File: src/rtl/p_pkg.sv
// Shared definitions for the p primitive library: arbiter state encoding and
// a constant width helper for index signals.
package p_pkg;

    typedef enum logic {
        IDLE = 1'b0,
        GNT  = 1'b1
    } p_arb_state_e;

    // Bits needed to hold an index in 0..n-1 (minimum 1).
    function automatic int p_clog2(input int n);
        int r;
        int v;
        r = 0;
        v = n - 1;
        while (v > 0) begin
            r++;
            v = v >> 1;
        end
        if (r == 0) r = 1;
        return r;
    endfunction

endpackage

File: src/rtl/p_rr_1hot_pick.sv
// Combinational round-robin pick: first set request at or after i_ptr+1,
// wrapping, using a double-width rotate and a lowest-set-bit priority mask.
module p_rr_1hot_pick
    import p_pkg::*;
#(
    parameter  int W  = 4,
    localparam int IW = p_clog2(W)
) (
    input  logic [W-1:0]  i_req,
    input  logic [IW-1:0] i_ptr,
    output logic [W-1:0]  o_gnt,
    output logic [IW-1:0] o_idx,
    output logic          o_any
);

    logic [2*W-1:0] dbl;
    logic [2*W-1:0] back;
    logic [W-1:0]   rot;
    logic [W-1:0]   low;
    int             start;

    always_comb begin
        start = (int'(i_ptr) >= W - 1) ? 0 : int'(i_ptr) + 1;
        // Rotate so the search start lands at bit 0, isolate the lowest set
        // bit, then rotate the one-hot back into requester positions.
        dbl   = {i_req, i_req} >> start;
        rot   = dbl[W-1:0];
        low   = rot & (~rot + W'(1));
        back  = {low, low} << start;
        o_gnt = back[2*W-1:W];
        o_any = |rot;
        o_idx = '0;
        for (int i = 0; i < W; i++) begin
            if (o_gnt[i]) o_idx = IW'(i);
        end
    end

endmodule

File: src/rtl/p_rr_1hot_arb.sv
// Round-robin arbiter with registered one-hot grant over valid/ready.
// Optional grant lock enabled by defining P_RR_1HOT_ARB_LOCK_EN.
//
// state | meaning
// IDLE  | no grant presented
// GNT   | grant presented and held until accepted
module p_rr_1hot_arb
    import p_pkg::*;
#(
    parameter  int W  = 4,
    localparam int IW = p_clog2(W)
) (
    input  logic          clk,
    input  logic          rst,
    input  logic [W-1:0]  i_req,
`ifdef P_RR_1HOT_ARB_LOCK_EN
    input  logic          i_lock,
`endif
    output logic          o_gnt_vld,
    input  logic          i_gnt_rdy,
    output logic [W-1:0]  o_gnt,
    output logic [IW-1:0] o_gnt_idx
);

    p_arb_state_e  state_q, state_d;
    logic [IW-1:0] ptr_q, ptr_d;
    logic [W-1:0]  gnt_q, gnt_d;
    logic [IW-1:0] idx_q, idx_d;
    logic [IW-1:0] pick_ptr;
    logic [W-1:0]  pick_gnt;
    logic [IW-1:0] pick_idx;
    logic          pick_any;
    logic          hold;

    // On accept the pointer moves to the current winner in the same cycle,
    // so the pick already uses the new pointer for back-to-back grants.
    assign pick_ptr = (state_q == GNT) ? idx_q : ptr_q;

    p_rr_1hot_pick #(.W(W)) u_pick (
        .i_req (i_req),
        .i_ptr (pick_ptr),
        .o_gnt (pick_gnt),
        .o_idx (pick_idx),
        .o_any (pick_any)
    );

`ifdef P_RR_1HOT_ARB_LOCK_EN
    assign hold = i_lock && i_req[idx_q];
`else
    assign hold = 1'b0;
`endif

    always_comb begin
        state_d = state_q;
        ptr_d   = ptr_q;
        gnt_d   = gnt_q;
        idx_d   = idx_q;
        case (state_q)
            IDLE: begin
                if (pick_any) begin
                    gnt_d   = pick_gnt;
                    idx_d   = pick_idx;
                    state_d = GNT;
                end
            end
            GNT: begin
                if (i_gnt_rdy && !hold) begin
                    ptr_d = idx_q;
                    if (pick_any) begin
                        gnt_d = pick_gnt;
                        idx_d = pick_idx;
                    end else begin
                        gnt_d   = '0;
                        idx_d   = '0;
                        state_d = IDLE;
                    end
                end
            end
            default: begin
                state_d = IDLE;
                gnt_d   = '0;
                idx_d   = '0;
            end
        endcase
    end

    always_ff @(posedge clk) begin
        if (rst) begin
            state_q <= IDLE;
            ptr_q   <= IW'(W - 1);
            gnt_q   <= '0;
            idx_q   <= '0;
        end else begin
            state_q <= state_d;
            ptr_q   <= ptr_d;
            gnt_q   <= gnt_d;
            idx_q   <= idx_d;
        end
    end

    assign o_gnt_vld = (state_q == GNT);
    assign o_gnt     = gnt_q;
    assign o_gnt_idx = idx_q;

endmodule

File: config.mk
export PLATFORM = ihp-sg13g2
export DESIGN_NAME = p_rr_1hot_arb
export DESIGN_NICKNAME = d
export VERILOG_FILES = /design/src/rtl/p_pkg.sv /design/src/rtl/p_rr_1hot_pick.sv /design/src/rtl/p_rr_1hot_arb.sv
export SDC_FILE = /design/constraint.sdc
export NUM_CORES = 1
export LEC_CHECK = 0
export BUFFER_PORTS_ARGS = -buffer_cell sg13g2_buf_1
export CAP_MARGIN = 20
export CORE_AREA = 17 17 80 83
export CTS_BUF_LIST = sg13g2_buf_16
export CTS_CLUSTER_SIZE = 7
export DETAILED_ROUTE_END_ITERATION = 10
export DIE_AREA = 0 0 97 100
export PLACE_DENSITY_LB_ADDON = 0.3
export SYNTH_ARGS = -nofsm -noshare
export SYNTH_HDL_FRONTEND = slang
export SYNTH_HIERARCHICAL = 1
export SYNTH_SLANG_ARGS = --single-unit
File: constraint.sdc
create_clock -name clk -period 1.7 [get_ports clk]
set_clock_uncertainty 0.2 [all_clocks]
set_input_delay 0.255 -clock clk [delete_from_list [all_inputs] [get_ports clk]]
set_output_delay 0.255 -clock clk [all_outputs]
set_load 0.05 [all_outputs]
### Yosys cells after proc, flatten, opt, wreduce, memory -nomap -nowiden

Index checks and enable logic that the tools add are counted.

* magnitude comparators: 1
* equal/unequal tests: 2
* add/subtract/negate cells: 2
* bitwise gates (word level): 3
* reduce and logical (&&, ||, !) cells: 3
* shift-type cells: 2
* mux-type cells: 16

Operator list (number)
* 32-bit 2-to-1 mux: 1
* 8-bit by 32-bit left shift with 8-bit output: 1
* 8-bit by 32-bit right shift with 4-bit output: 1
* 2-bit 2-to-1 mux: 6
* 4-bit 2-to-1 mux: 3
* 4-bit case mux with 2 select lines: 1
* 4-bit by 1-bit adder with 4-bit output, second input constant: 1
* 4-bit bitwise AND: 1
* 2-bit != test, second input constant: 2
* 4-bit inverter: 1
* 2-bit case mux with 2 select lines: 1
* 2-bit AND reduction: 2
* 4-bit OR reduction: 1
* 2-bit by 1-bit adder with 3-bit output, second input constant: 1
* 1-bit 2-to-1 mux: 3
* 2-bit >= comparator, second input constant: 1
* 1-bit case mux with 2 select lines: 1
* 1-bit inverter: 1

* input bits: 7
* output and inout bits: 7
* register bits after elaboration: 9

### Longest topological paths before layout

Gate-level depths: netlist (run 1).

* depth after elaboration: 14
* gate-level depth with buffers: 7
* depth with buffers taken out: 6

### By module

Netlist (run 1), hierarchy kept.

Modules (own cells, without submodules)
* p_rr_1hot_arb: instances 1, cells an instance 39, area an instance 789.3 um2, sequential area each 440.9 um2
* p_rr_1hot_pick: instances 1, cells an instance 37, area an instance 339.3 um2, sequential area each 0.0 um2

### Least setup slack after synthesis (run 1)

No wires, ideal clock.

* path kind: register -> register
* start: register state_q (netlist: o_gnt_vld)
* end: register gnt_q[2] (netlist: o_gnt[2])
* stages on the path, launching flop included: 8
* setup slack: 0.279 ns
* data required time: 1.378 ns
* library setup time: 0.122 ns
* arrival time: 1.100 ns
* period minus slack after synthesis: 1.421 ns
* cell sequence: dfrbpq_1 mux2_1 buf_8 nand2_2 nand2_1 a221oi_1 nand3_1 a21oi_2

* word-level cells in the longest chain between the ends: 11
* elaborated cells between the ends (all ways): 18

RTL lines
* from (decl): RTL line p_rr_1hot_arb.sv:25 `p_arb_state_e state_q, state_d;`
* from (signal assigned): RTL line p_rr_1hot_arb.sv:94 `state_q <= state_d;`
* 2-bit 2-to-1 mux (*): RTL line p_rr_1hot_arb.sv:37 `assign pick_ptr = (state_q == GNT) ? idx_q : ptr_q;`
* via pick_ptr[1]: RTL line p_rr_1hot_arb.sv:29 `logic [IW-1:0] pick_ptr;`
* 2-bit by 1-bit adder with 3-bit output / 2-bit >= comparator (equally long branches): RTL line p_rr_1hot_pick.sv:23 `start = (int'(i_ptr) >= W - 1) ? 0 : int'(i_ptr) + 1;`
* 32-bit 2-to-1 mux (*): RTL line p_rr_1hot_pick.sv:23
* 8-bit by 32-bit right shift with 4-bit output: RTL line p_rr_1hot_pick.sv:26 `dbl = {i_req, i_req} >> start;`
* 4-bit inverter: RTL line p_rr_1hot_pick.sv:28 `low = rot & (~rot + W'(1));`
* 4-bit by 1-bit adder with 4-bit output: RTL line p_rr_1hot_pick.sv:28
* 4-bit bitwise AND: RTL line p_rr_1hot_pick.sv:28
* 8-bit by 32-bit left shift with 8-bit output (*): RTL line p_rr_1hot_pick.sv:29 `back = {low, low} << start;`
* via pick_gnt[2]: RTL line p_rr_1hot_arb.sv:30 `logic [W-1:0] pick_gnt;`
* 4-bit 2-to-1 mux: RTL line p_rr_1hot_arb.sv:69 `if (pick_any) begin`
* 4-bit 2-to-1 mux: RTL line p_rr_1hot_arb.sv:67 `if (i_gnt_rdy && !hold) begin`
* 4-bit case mux with 2 select lines (*): RTL line p_rr_1hot_arb.sv:58 `case (state_q)`
* to (signal assigned): RTL line p_rr_1hot_arb.sv:96 `gnt_q <= gnt_d;`
* to (decl): RTL line p_rr_1hot_arb.sv:27 `logic [W-1:0] gnt_q, gnt_d;`

Mark *: on every way through the listed nets, which the timed path passes. The rest lies on a longest branch. The select of a mux whose other input is x is not followed.
A chain may end at the register's enable or synchronous reset.

### Final worst setup path (run 1)

* start: register state_q (netlist: o_gnt_vld)
* end: register idx_q[1] (netlist: o_gnt_idx[1])

* word-level cells in the longest chain between the ends: 13
* elaborated cells between the ends (all ways): 20

RTL lines
* 2-bit 2-to-1 mux (*): RTL line p_rr_1hot_arb.sv:37
* via pick_ptr[1]: RTL line p_rr_1hot_arb.sv:29
* 2-bit by 1-bit adder with 3-bit output / 2-bit >= comparator (equally long branches): RTL line p_rr_1hot_pick.sv:23
* 32-bit 2-to-1 mux (*): RTL line p_rr_1hot_pick.sv:23
* 8-bit by 32-bit right shift with 4-bit output: RTL line p_rr_1hot_pick.sv:26
* 4-bit inverter: RTL line p_rr_1hot_pick.sv:28
* 4-bit by 1-bit adder with 4-bit output: RTL line p_rr_1hot_pick.sv:28
* 4-bit bitwise AND: RTL line p_rr_1hot_pick.sv:28
* 8-bit by 32-bit left shift with 8-bit output (*): RTL line p_rr_1hot_pick.sv:29
* 2-bit 2-to-1 mux: RTL line p_rr_1hot_pick.sv:34 `if (o_gnt[i]) o_idx = IW'(i);`
* 2-bit 2-to-1 mux (*): RTL line p_rr_1hot_pick.sv:34
* via pick_idx[1]: RTL line p_rr_1hot_arb.sv:31 `logic [IW-1:0] pick_idx;`
* 2-bit 2-to-1 mux: RTL line p_rr_1hot_arb.sv:69
* 2-bit 2-to-1 mux: RTL line p_rr_1hot_arb.sv:67
* 2-bit case mux with 2 select lines (*): RTL line p_rr_1hot_arb.sv:58
* to (signal assigned): RTL line p_rr_1hot_arb.sv:97 `idx_q <= idx_d;`
* to (decl): RTL line p_rr_1hot_arb.sv:28 `logic [IW-1:0] idx_q, idx_d;`

Marked as above.

==> key figures, run 1 <==
Outcome
  – Status: finished clean

Place
  – I/O Buffers: 13
  – Final Wtd Congestion: approximately 0.45
  – Hpwl dp: 1.74 mm

Clock network
  – Post_cts resized: 0
  – Deepest clock path buffer count: 2
  – Worst-Skew Late Latency: about 120 ps
  – Clock Tree Root: buf_16
  – CTS Buf Count: 3
  – CTS tree: done
  – Clock sinks: 9
  – Post-CTS setup buffer count: 0
  – # hold bufs at CTS: 0
  – H-tree levels: 1
  – Clk slew on worst S/H paths: approximately 20 ps

Synthesis
  – Count of different cell masters after synthesis: 19
  – Most common cell in the netlist: dfrbpq_1
  – Seq cells post-synth: 9
  – Post-synth top area share: 0.391
  – Cell taking the most area after synthesis: dfrbpq_1
  – Syn avg cell area: around 15 sq um
  – Sequential fraction of the synthesis area: 0.391
  – Synth warn: 4
  – Synth top area cells: dfrbpq_1 39%, a21oi_2 7.7%, mux2_1 6.4%
  – Synth Cell Area: 1130 sq um
  – Cells after Synth: 76
  – Ys flop type: dfrbpq_1
  – Post-synth top cells: 9 x dfrbpq_1, 8 x nand2b_1, 8 x o21ai_1

Global routing
  – Vias in the first global route: between 500 and 600
  – First-pass GRT wire length: 3.55 mm
  – Initial antenna violation count: 0
  – Gr usage total: 0.0334
  – Largest net degree at the start of global routing: 9
  – Congestion Overflow GR: 0

Die
  – Die Height: around 100 microns
  – I/O pins: 14
  – Die area: 9700 sq um
  – Cell Rows: 16
  – Chip width: 97 microns
  – Initial core utilization: 0.299
  – Core Area: 3770 sq um
  – Tap cell count: 0

Route
  – WL per Instance: about 20 microns
  – Total wire length: 2.03 mm
  – Initial DRC count: 34
  – Via/cell ratio: between 5 and 6
  – First-pass iteration count of the detailed router: 4
  – Residual DRC: 0
  – Total number of vias: 560
  – Antenna Nets Post-Route: 0

Job
  – # Max-Cap Violations: 0

Setup path
  – CP arrival: approximately 1200 ps
  – Critical Path Sink Type: flip-flop
  – Crit path launch type: flip-flop
  – R2R depth: 5
  – Worst-path fanout max: 8
  – Req. time, crit path: 1490 ps
  – Worst Path Class, Setup: flip-flop to flip-flop

Power and ir drop
  – Leak: 154 nW
  – Peak supply drop: 4.83 mV
  – PD cells: 527 nW/um^2

Timing
  – Setup repair after global routing missed its margin: no
  – Final Hold Viols: 0
  – Worst slew margin: 0.910
  – Fin. max-slew vios: 0
  – Fmax: 702 MHz
  – Final setup viols: 0
  – Final min period: approximately 1400 ps
  – Slew @ Worst Pin: 225 ps
  – Pins over their fanout limit: 0
  – Fin crit share: 0.838
  – Setup Total Neg Slack: 0 ps

Min path
  – Hold crit path type: input port to flip-flop
  – WHS Path Cells: 2

Layout
  – Layout cell share with drive strength beyond 1: 0.126
  – Ant. Diodes: 0
  – Final Core Density: 0.376
  – Layout fillers: 247
  – Layout Nets: 111
  – Area grow syn2layout: 25.9%
final cells by class:
class                      instances  area (sq um)  area share
multi-input combinational         59           624       0.439
inverter                           6          32.7      0.0230
sequential                         9           441       0.310
clock buffer                       3           136      0.0958
clock inverter                     1          5.44     0.00383
tie                                9          65.3      0.0460
timing repair buffer              16           116      0.0817
power by group:
group / internal (mW) / switching, mW / total [mW]
Combinational: 0.0429 / 0.0708 / 0.114
Clock: 0.258 / 0.0675 / 0.326
Sequential: 0.302 / 0.00746 / 0.309
layer usage:
metal / part of all wire / routed length [microns] / vias up / track usage
Metal5: 0 / 0 / - / 0
Metal4: 0.016 / 32 / 0 / 0
Metal3: 0.39 / 791 / 8 / 0.0471
Metal2: 0.59 / 1200 / 235 / 0.0938
Metal1: - / - / 317 / -
sequential cells by signal, indices dropped and copies added (netlist names):
name	count
o_gnt	4
o_gnt_idx	2
o_gnt_vld	1
ptr_q	2
worst paths after layout:
kind | slack [ps] | startpoint | to
min | 70 | rst | o_gnt[3]$_SDFFE_PP0P_
max reg2reg | 280 | o_gnt_vld$_SDFF_PP0_ | o_gnt_idx[1]$_SDFFE_PP0P_
max | 280 | o_gnt_vld$_SDFF_PP0_ | o_gnt_idx[1]$_SDFFE_PP0P_
min reg2reg | 100 | o_gnt[3]$_SDFFE_PP0P_ | o_gnt[3]$_SDFFE_PP0P_
worst max-delay path, cell delays in order (launching register included):
cell and delay (ps):
dfrbpq_1 250, mux2_1 280, buf_1 140, a221oi_1 190
nand3_1 140, a21oi_2 90
cells by family (layout without fill, tap and decap cells):
logic type / after synthesis / in the layout / synth area share
buf+inv: 7 / 26 / 0.0498
mux: 6 / 6 / 0.0997
simple gates: 31 / 31 / 0.236
flops: 9 / 9 / 0.391
compound gates: 22 / 22 / 0.217
other cells: 1 / 9 / 0.00643
through the flow:
step / instances / power [mW] / cell area (sq um) / worst slack (ps) / hold WS, ps
2_1_floorplan: 84 / 0.400 / 1190 / 279 / 105
3_3_place_gp: 99 / 0.425 / 1280 / 327 / 89.6
3_5_place_dp: 99 / 0.425 / 1280 / 292 / 96.0
4_1_cts: 103 / 0.753 / 1420 / 281 / 76.0
5_1_grt: 103 / 0.778 / 1420 / 176 / 86.2
6_report: 103 / 0.749 / 1420 / 276 / 74.2
cell usage in the layout (no fill, tap or decap), types with 3 or more instances in the layout:
cell / instances
buf_16: 3
o21ai_1: 8
a21oi_1: 5
buf_1: 16
a21oi_2: 6
dfrbpq_1: 9
mux2_1: 4
tiehi: 9
inv_1: 7
nand2b_1: 8
nor2_1: 5
nand2_1: 5
nand3_1: 6
Power figures use the tool's default switching activity.
==> run 2, diff against run 1 <==
==> constraint.sdc (replaced) <==
create_clock -name clk -period 1.27 [get_ports clk]
set_clock_uncertainty 0.2 [all_clocks]
set_input_delay 0.1905 -clock clk [delete_from_list [all_inputs] [get_ports clk]]
set_output_delay 0.1905 -clock clk [all_outputs]
set_load 0.05 [all_outputs]
==> run 2 against run 1 <==
  * Via count rose by 12%
  * Worst hold slack improved by 15 ps
  * Die area is the same
  * Flip-flop and latch count unchanged
  * Cell area rose by 8.0%
  * Worst setup slack worse by 250 ps
==> key figures, run 2 (synthesis results as in run 1) <==
Die
  – Initial core utilization: 0.299
  – I/O pins: 14
  – Core Area: 3770 sq um
  – Die area: around 9700 sq um
  – Chip width: 97 microns
  – Die Height: 100 microns
  – Tap cell count: 0
  – Cell Rows: 16

Route
  – Antenna Nets Post-Route: 0
  – Initial DRC count: 71
  – WL per Instance: 19.0 microns
  – Residual DRC: 0
  – First-pass iteration count of the detailed router: 4
  – Total wire length: 2.14 mm
  – Total number of vias: roughly 630
  – Via/cell ratio: 5.54

Power and ir drop
  – Power share of the combinational group: 0.177
  – Peak supply drop: 6.56 mV
  – Internal power: between 800 and 900 uW
  – Leak: 146 nW
  – Switching part of the total power: 0.199
  – Sequential share of power: 0.399
  – NetSw: 206 uW
  – Clock share of power: 0.424
  – PD cells: 675 nW/um^2

Layout
  – Max reg flops: 4
  – Layout cell share with drive strength beyond 1: 0.195
  – Most common cell after layout, fill and taps aside: buf_1
  – Layout Nets: 121
  – Final Core Density: 0.407
  – Area grow syn2layout: 36.0%
  – Ant. Diodes: 0
  – Design Area, Final: roughly 1500 sq um
  – Most frequent cells in the layout: 24 x buf_1, 9 x tiehi, 8 x nand2b_1, 8 x o21ai_1

Timing
  – Slew @ Worst Pin: around 220 ps
  – Minimum hold slack: 89.0 ps
  – Final setup viols: 0
  – Worst slew margin: 0.913
  – Final Hold Viols: 0
  – Fin crit share: 0.980
  – Final min period: 1250 ps
  – Fmax: 803 MHz
  – Setup repair after global routing missed its margin: yes
  – Fin. max-slew vios: 0
  – Pins over their fanout limit: 0

Setup path
  – R2R depth: 7
  – R2r endpoint: o_gnt_idx[0]$_SDFFE_PP0P_
  – R2R Setup Slk: 20 ps
  – CP arrival: 1040 ps
  – Worst-path fanout max: 4
  – Crit path launch type: flip-flop
  – Critical Path Sink Type: flip-flop
  – Req. time, crit path: approximately 1100 ps
  – RR Startpoint: o_gnt_vld$_SDFF_PP0_
  – Worst Path Class, Setup: flip-flop to flip-flop

Min path
  – WHS Path Cells: 2
  – Hold crit path type: input port to flip-flop
  – Hold Path Origin: rst
  – Endpoint, Worst Hold: o_gnt_idx[0]$_SDFFE_PP0P_

Clock network
  – Clk slew on worst S/H paths: 20 ps
  – Clock Tree Root: buf_16
  – Deepest clock path buffer count: 2
  – CTS Buf Count: 3
  – Worst-Skew Late Latency: 120 ps
  – CTS tree: done
  – Clock sinks: 9
  – H-tree levels: 1

Job
  – # Max-Cap Violations: 0

Global routing
  – First-pass GRT wire length: 3.48 mm
  – Largest net degree at the start of global routing: 8
  – Vias in the first global route: ~620
  – Gr usage total: 0.0324
  – Congestion Overflow GR: 0
  – Initial antenna violation count: 0

Place
  – I/O Buffers: 13
  – Final Wtd Congestion: 0.439
  – Placed Area: between 1000 and 1500 sq um
  – Hpwl dp: 1.69 mm

Outcome
  – Status: finished clean
run 2: cell types whose count changed in the layout (fill, tap and decap cells not counted), sizes merged:
cell,previous run,this run
buf,19,29
run 2: layout make-up:
cell class	count	area, sq um
Fill cell	250	2240
Multi-Input combinational cell	59	637
Sequential cell	9	445
Timing Repair Buffer	26	212
Clock buffer	3	136
Tie cell	9	65.3
Inverter	6	34.5
Clock inverter	1	5.44
run 2: power by group through the flow:
stage | sequential (mW) | combinational (mW) | clock [mW]
after floorplan | 0.443 | 0.0946 | 0
after global placement | 0.416 | 0.160 | 0
after detailed placement | 0.416 | 0.161 | 0
after CTS | 0.414 | 0.162 | 0.448
after global routing | 0.416 | 0.204 | 0.458
final | 0.413 | 0.183 | 0.439
run 2: worst max path at each step:
stage / startpoint / to / slack [ps] / cells past startpoint
3_3_place_gp: o_gnt_vld$_SDFF_PP0_ / o_gnt[1]$_SDFFE_PP0P_ / 40 / 7
6_report: o_gnt_vld$_SDFF_PP0_ / o_gnt_idx[0]$_SDFFE_PP0P_ / 20 / 7
4_1_cts: o_gnt_vld$_SDFF_PP0_ / o_gnt[0]$_SDFFE_PP0P_ / 2 / 7
5_1_grt: o_gnt_vld$_SDFF_PP0_ / o_gnt_idx[1]$_SDFFE_PP0P_ / -60 / 6
3_5_place_dp: o_gnt_vld$_SDFF_PP0_ / o_gnt[0]$_SDFFE_PP0P_ / 10 / 7
2_1_floorplan: o_gnt_vld$_SDFF_PP0_ / o_gnt[2]$_SDFFE_PP0P_ / -30 / 7
run 2: metal layers:
| metal | global-route usage | wire (microns) |
|---|---|---|
| Metal2 | 0.0980 | 1280 |
| Metal3 | 0.0406 | 786 |
| Metal4 | 0 | 73 |
| Metal5 | 0 | 0 |
run 2: through the flow:
| step | total power, mW | setup TNS [ps] | worst slack [ps] | std cells |
|---|---|---|---|---|
| global route | 1.08 | -191 | -55.8 | 113 |
| global placement | 0.575 | 0 | 42.5 | 105 |
| CTS | 1.02 | 0 | 1.95 | 109 |
| detailed placement | 0.577 | 0 | 11.4 | 105 |
| floorplan | 0.537 | -28.7 | -28.7 | 84 |
| finish | 1.04 | 0 | 24.9 | 113 |
run 2: timing repair:
action | in CTS | in global routing
hold buffers | 0 | 0
endpoints found under the setup margin | 0 | 6
resized for setup | 0 | 6
setup buffers | 0 | 4
run 2: worst max-delay path: stages (launching register included):
cell and delay, ps:
dfrbpq_2 190, mux2_2 210, buf_4 90, mux2_2 140, a22oi_1 60, o21ai_1 60
nand3_1 110, a21oi_2 70
==> run 3, diff against run 2 <==
--- a/config.mk
+++ b/config.mk
@@ -12,7 +12,7 @@
 export CTS_CLUSTER_SIZE = 7
 export DETAILED_ROUTE_END_ITERATION = 10
 export DIE_AREA = 0 0 97 100
-export PLACE_DENSITY_LB_ADDON = 0.3
+export PLACE_DENSITY = 0.59
 export SYNTH_ARGS = -nofsm -noshare
 export SYNTH_HDL_FRONTEND = slang
 export SYNTH_HIERARCHICAL = 1
==> run 3 against run 2 <==
  * The run now ends with negative setup slack unresolved
  * Via count up 2.9%
  * Core utilization down 0.58 points
  * Fmax down 3.8%
  * Clock power about the same
  * Flip-flop and latch count unchanged
  * First-iteration DRC count up 8.5%
  * Global-route usage up 0.21 points
  * Sequential share of layout area up 0.42 points
  * Largest power group unchanged
  * Highest routed layer unchanged
==> key figures, run 3 (synthesis results as in run 1) <==
Setup path
  – Worst Path Class, Setup: flip-flop to flip-flop
  – Req. time, crit path: roughly 1100 ps
  – R2r endpoint: o_gnt_idx[0]$_SDFFE_PP0P_
  – R2R Setup Slk: -20 ps
  – Crit path launch type: flip-flop
  – Critical-path top delay cell: mux2_2
  – Critical Path Sink Type: flip-flop
  – Worst path cell trace: mux2_2 > buf_2 > mux2_2 > a22oi_1 > o21ai_1 > nand3_1 > a21oi_2
  – Launch point of the worst path: o_gnt_vld$_SDFF_PP0_
  – Setup crit end: o_gnt_idx[0]$_SDFFE_PP0P_
  – R2R depth: 7
  – RR Startpoint: o_gnt_vld$_SDFF_PP0_
  – CP arrival: 1090 ps
  – Worst-path fanout max: 7
  – Crit path max-delay family: multiplexers
  – Most used cell, CP: mux2_2
  – CP max stage delay: 220 ps
  – WP buf/inv: 1
  – Crit. path cell count: 7

Layout
  – Ant. Diodes: 0
  – Layout cell share with drive strength beyond 1: 0.186
  – Final Core Density: 0.401
  – Area grow syn2layout: 34.1%
  – Multi-input gate area: 637 sq um
  – Layout Nets: approximately 120
  – FF/Latch Area: 445 sq um
  – Most common cell after layout, fill and taps aside: buf_1
  – Layout fillers: between 200 and 300
  – Max reg flops: 4
  – Most frequent cells in the layout: 24 x buf_1, 9 x tiehi, 8 x nand2b_1, 8 x o21ai_1
  – Final cell count without fillers: 113

Timing
  – Setup ws final: -24.4 ps
  – Setup Total Neg Slack: -24.4 ps
  – Final min period: roughly 1300 ps
  – Worst slew margin: 0.912
  – Setup repair after global routing missed its margin: yes
  – Slew @ Worst Pin: ~220 ps
  – Final Hold Viols: 0
  – Pins over their fanout limit: 0
  – Fin crit share: 1.02
  – Minimum hold slack: around 62 ps
  – Fmax: ~770 MHz
  – Fin. max-slew vios: 0
  – Final setup viols: 1

Power and ir drop
  – PD cells: 681 nW/um^2
  – Peak supply drop: between 2 and 2.5 mV
  – Leak: approximately 150 nW

Place
  – I/O Buffers: 13
  – Hpwl dp: ~1.7 mm
  – Place WS: -15.5 ps
  – Placed Instances: 105
  – Final Wtd Congestion: 0.455

Clock network
  – Clock Tree Root: buf_16
  – # hold bufs at CTS: 0
  – CTS tree: done
  – Worst-Skew Late Latency: 120 ps
  – Deepest clock path buffer count: 2
  – H-tree levels: 1
  – Clock sinks: 9
  – Clk slew on worst S/H paths: 20 ps
  – CTS Buf Count: 3

Route
  – First-pass iteration count of the detailed router: 4
  – Wire length on Metal2: about 1.3 mm
  – Wire length on Metal4: 73 microns
  – Total length of routed Metal3 wires: 961 microns
  – Via/cell ratio: 5.70
  – Total number of vias: 644
  – Total wire length: 2.29 mm
  – Antenna Nets Post-Route: 0
  – Residual DRC: 0
  – WL per Instance: 20.2 microns
  – Initial DRC count: 77
  – Top sig layer: Metal4

Global routing
  – Gr usage total: 0.0345
  – Congestion Overflow GR: 0
  – First-pass GRT wire length: 3.64 mm
  – Vias in the first global route: 627
  – Initial antenna violation count: 0
  – Largest net degree at the start of global routing: 9

Die
  – Tap cell count: 0
  – Chip width: about 97 microns
  – Cell Rows: 16
  – Initial core utilization: 0.299
  – Die area: 9700 sq um
  – Die Height: 100 microns
  – I/O pins: 14
  – Core Area: 3770 sq um

Job
  – # Max-Cap Violations: 0

Outcome
  – Failing checks: negative setup slack
  – Status: complete, but fails checks

Min path
  – Hold crit path type: input port to flip-flop
[run 3: worst register-to-register path, stage by stage, from the launching register on]
cell	delay, ps
dfrbpq_2	190
mux2_2	220
buf_2	100
mux2_2	140
a22oi_1	60
o21ai_1	60
nand3_1	120
a21oi_2	70
[run 3: cell type report]
class	instances	share of cell area
flip-flops and latches	9	0.294
multi-input cells	59	0.421
tie cells	9	0.0432
repair buffers	26	0.127
inverters	6	0.0216
clock buffers	3	0.0899
clock inverters	1	0.00360
[run 3: how the worst min path moves through the flow]
stage	endpoint	cells after the start	slack, ps	start
6_report	o_gnt_idx[1]$_SDFFE_PP0P_	2	60	rst
5_1_grt	o_gnt_idx[1]$_SDFFE_PP0P_	2	80	rst
4_1_cts	o_gnt_idx[1]$_SDFFE_PP0P_	2	70	rst
3_5_place_dp	o_gnt[1]$_SDFFE_PP0P_	2	100	o_gnt[1]$_SDFFE_PP0P_
3_3_place_gp	o_gnt[0]$_SDFFE_PP0P_	2	100	o_gnt[0]$_SDFFE_PP0P_
2_1_floorplan	o_gnt_idx[1]$_SDFFE_PP0P_	1	40	rst
[run 3: report_power, final]
part / switching (mW) / total, mW / internal (mW)
clock: 0.0942 / 0.440 / 0.345
sequential: 0.00695 / 0.412 / 0.405
combinational: 0.107 / 0.178 / 0.0706
total: 0.208 / 1.03 / 0.822
[run 3: what timing repair did]
| action | in CTS | in global routing |
|---|---|---|
| gates resized for setup | 1 | 5 |
| setup buffers | 0 | 4 |
| pin swaps | 0 | 4 |
| endpoints found under the setup margin | 3 | 6 |
[run 3: layer usage]
layer,up-vias,GRT usage
Metal2,295,0.0970
Metal4,0,0
Metal5,-,0
Metal1,335,-
Metal3,14,0.0486
[run 3: per-stage QoR]
stage | total power [mW] | instance area [sq um]
3_3_place_gp | 0.575 | 1330
3_5_place_dp | 0.578 | 1330
5_1_grt | 1.07 | 1510
4_1_cts | 1.02 | 1470
6_report | 1.03 | 1510
2_1_floorplan | 0.537 | 1190
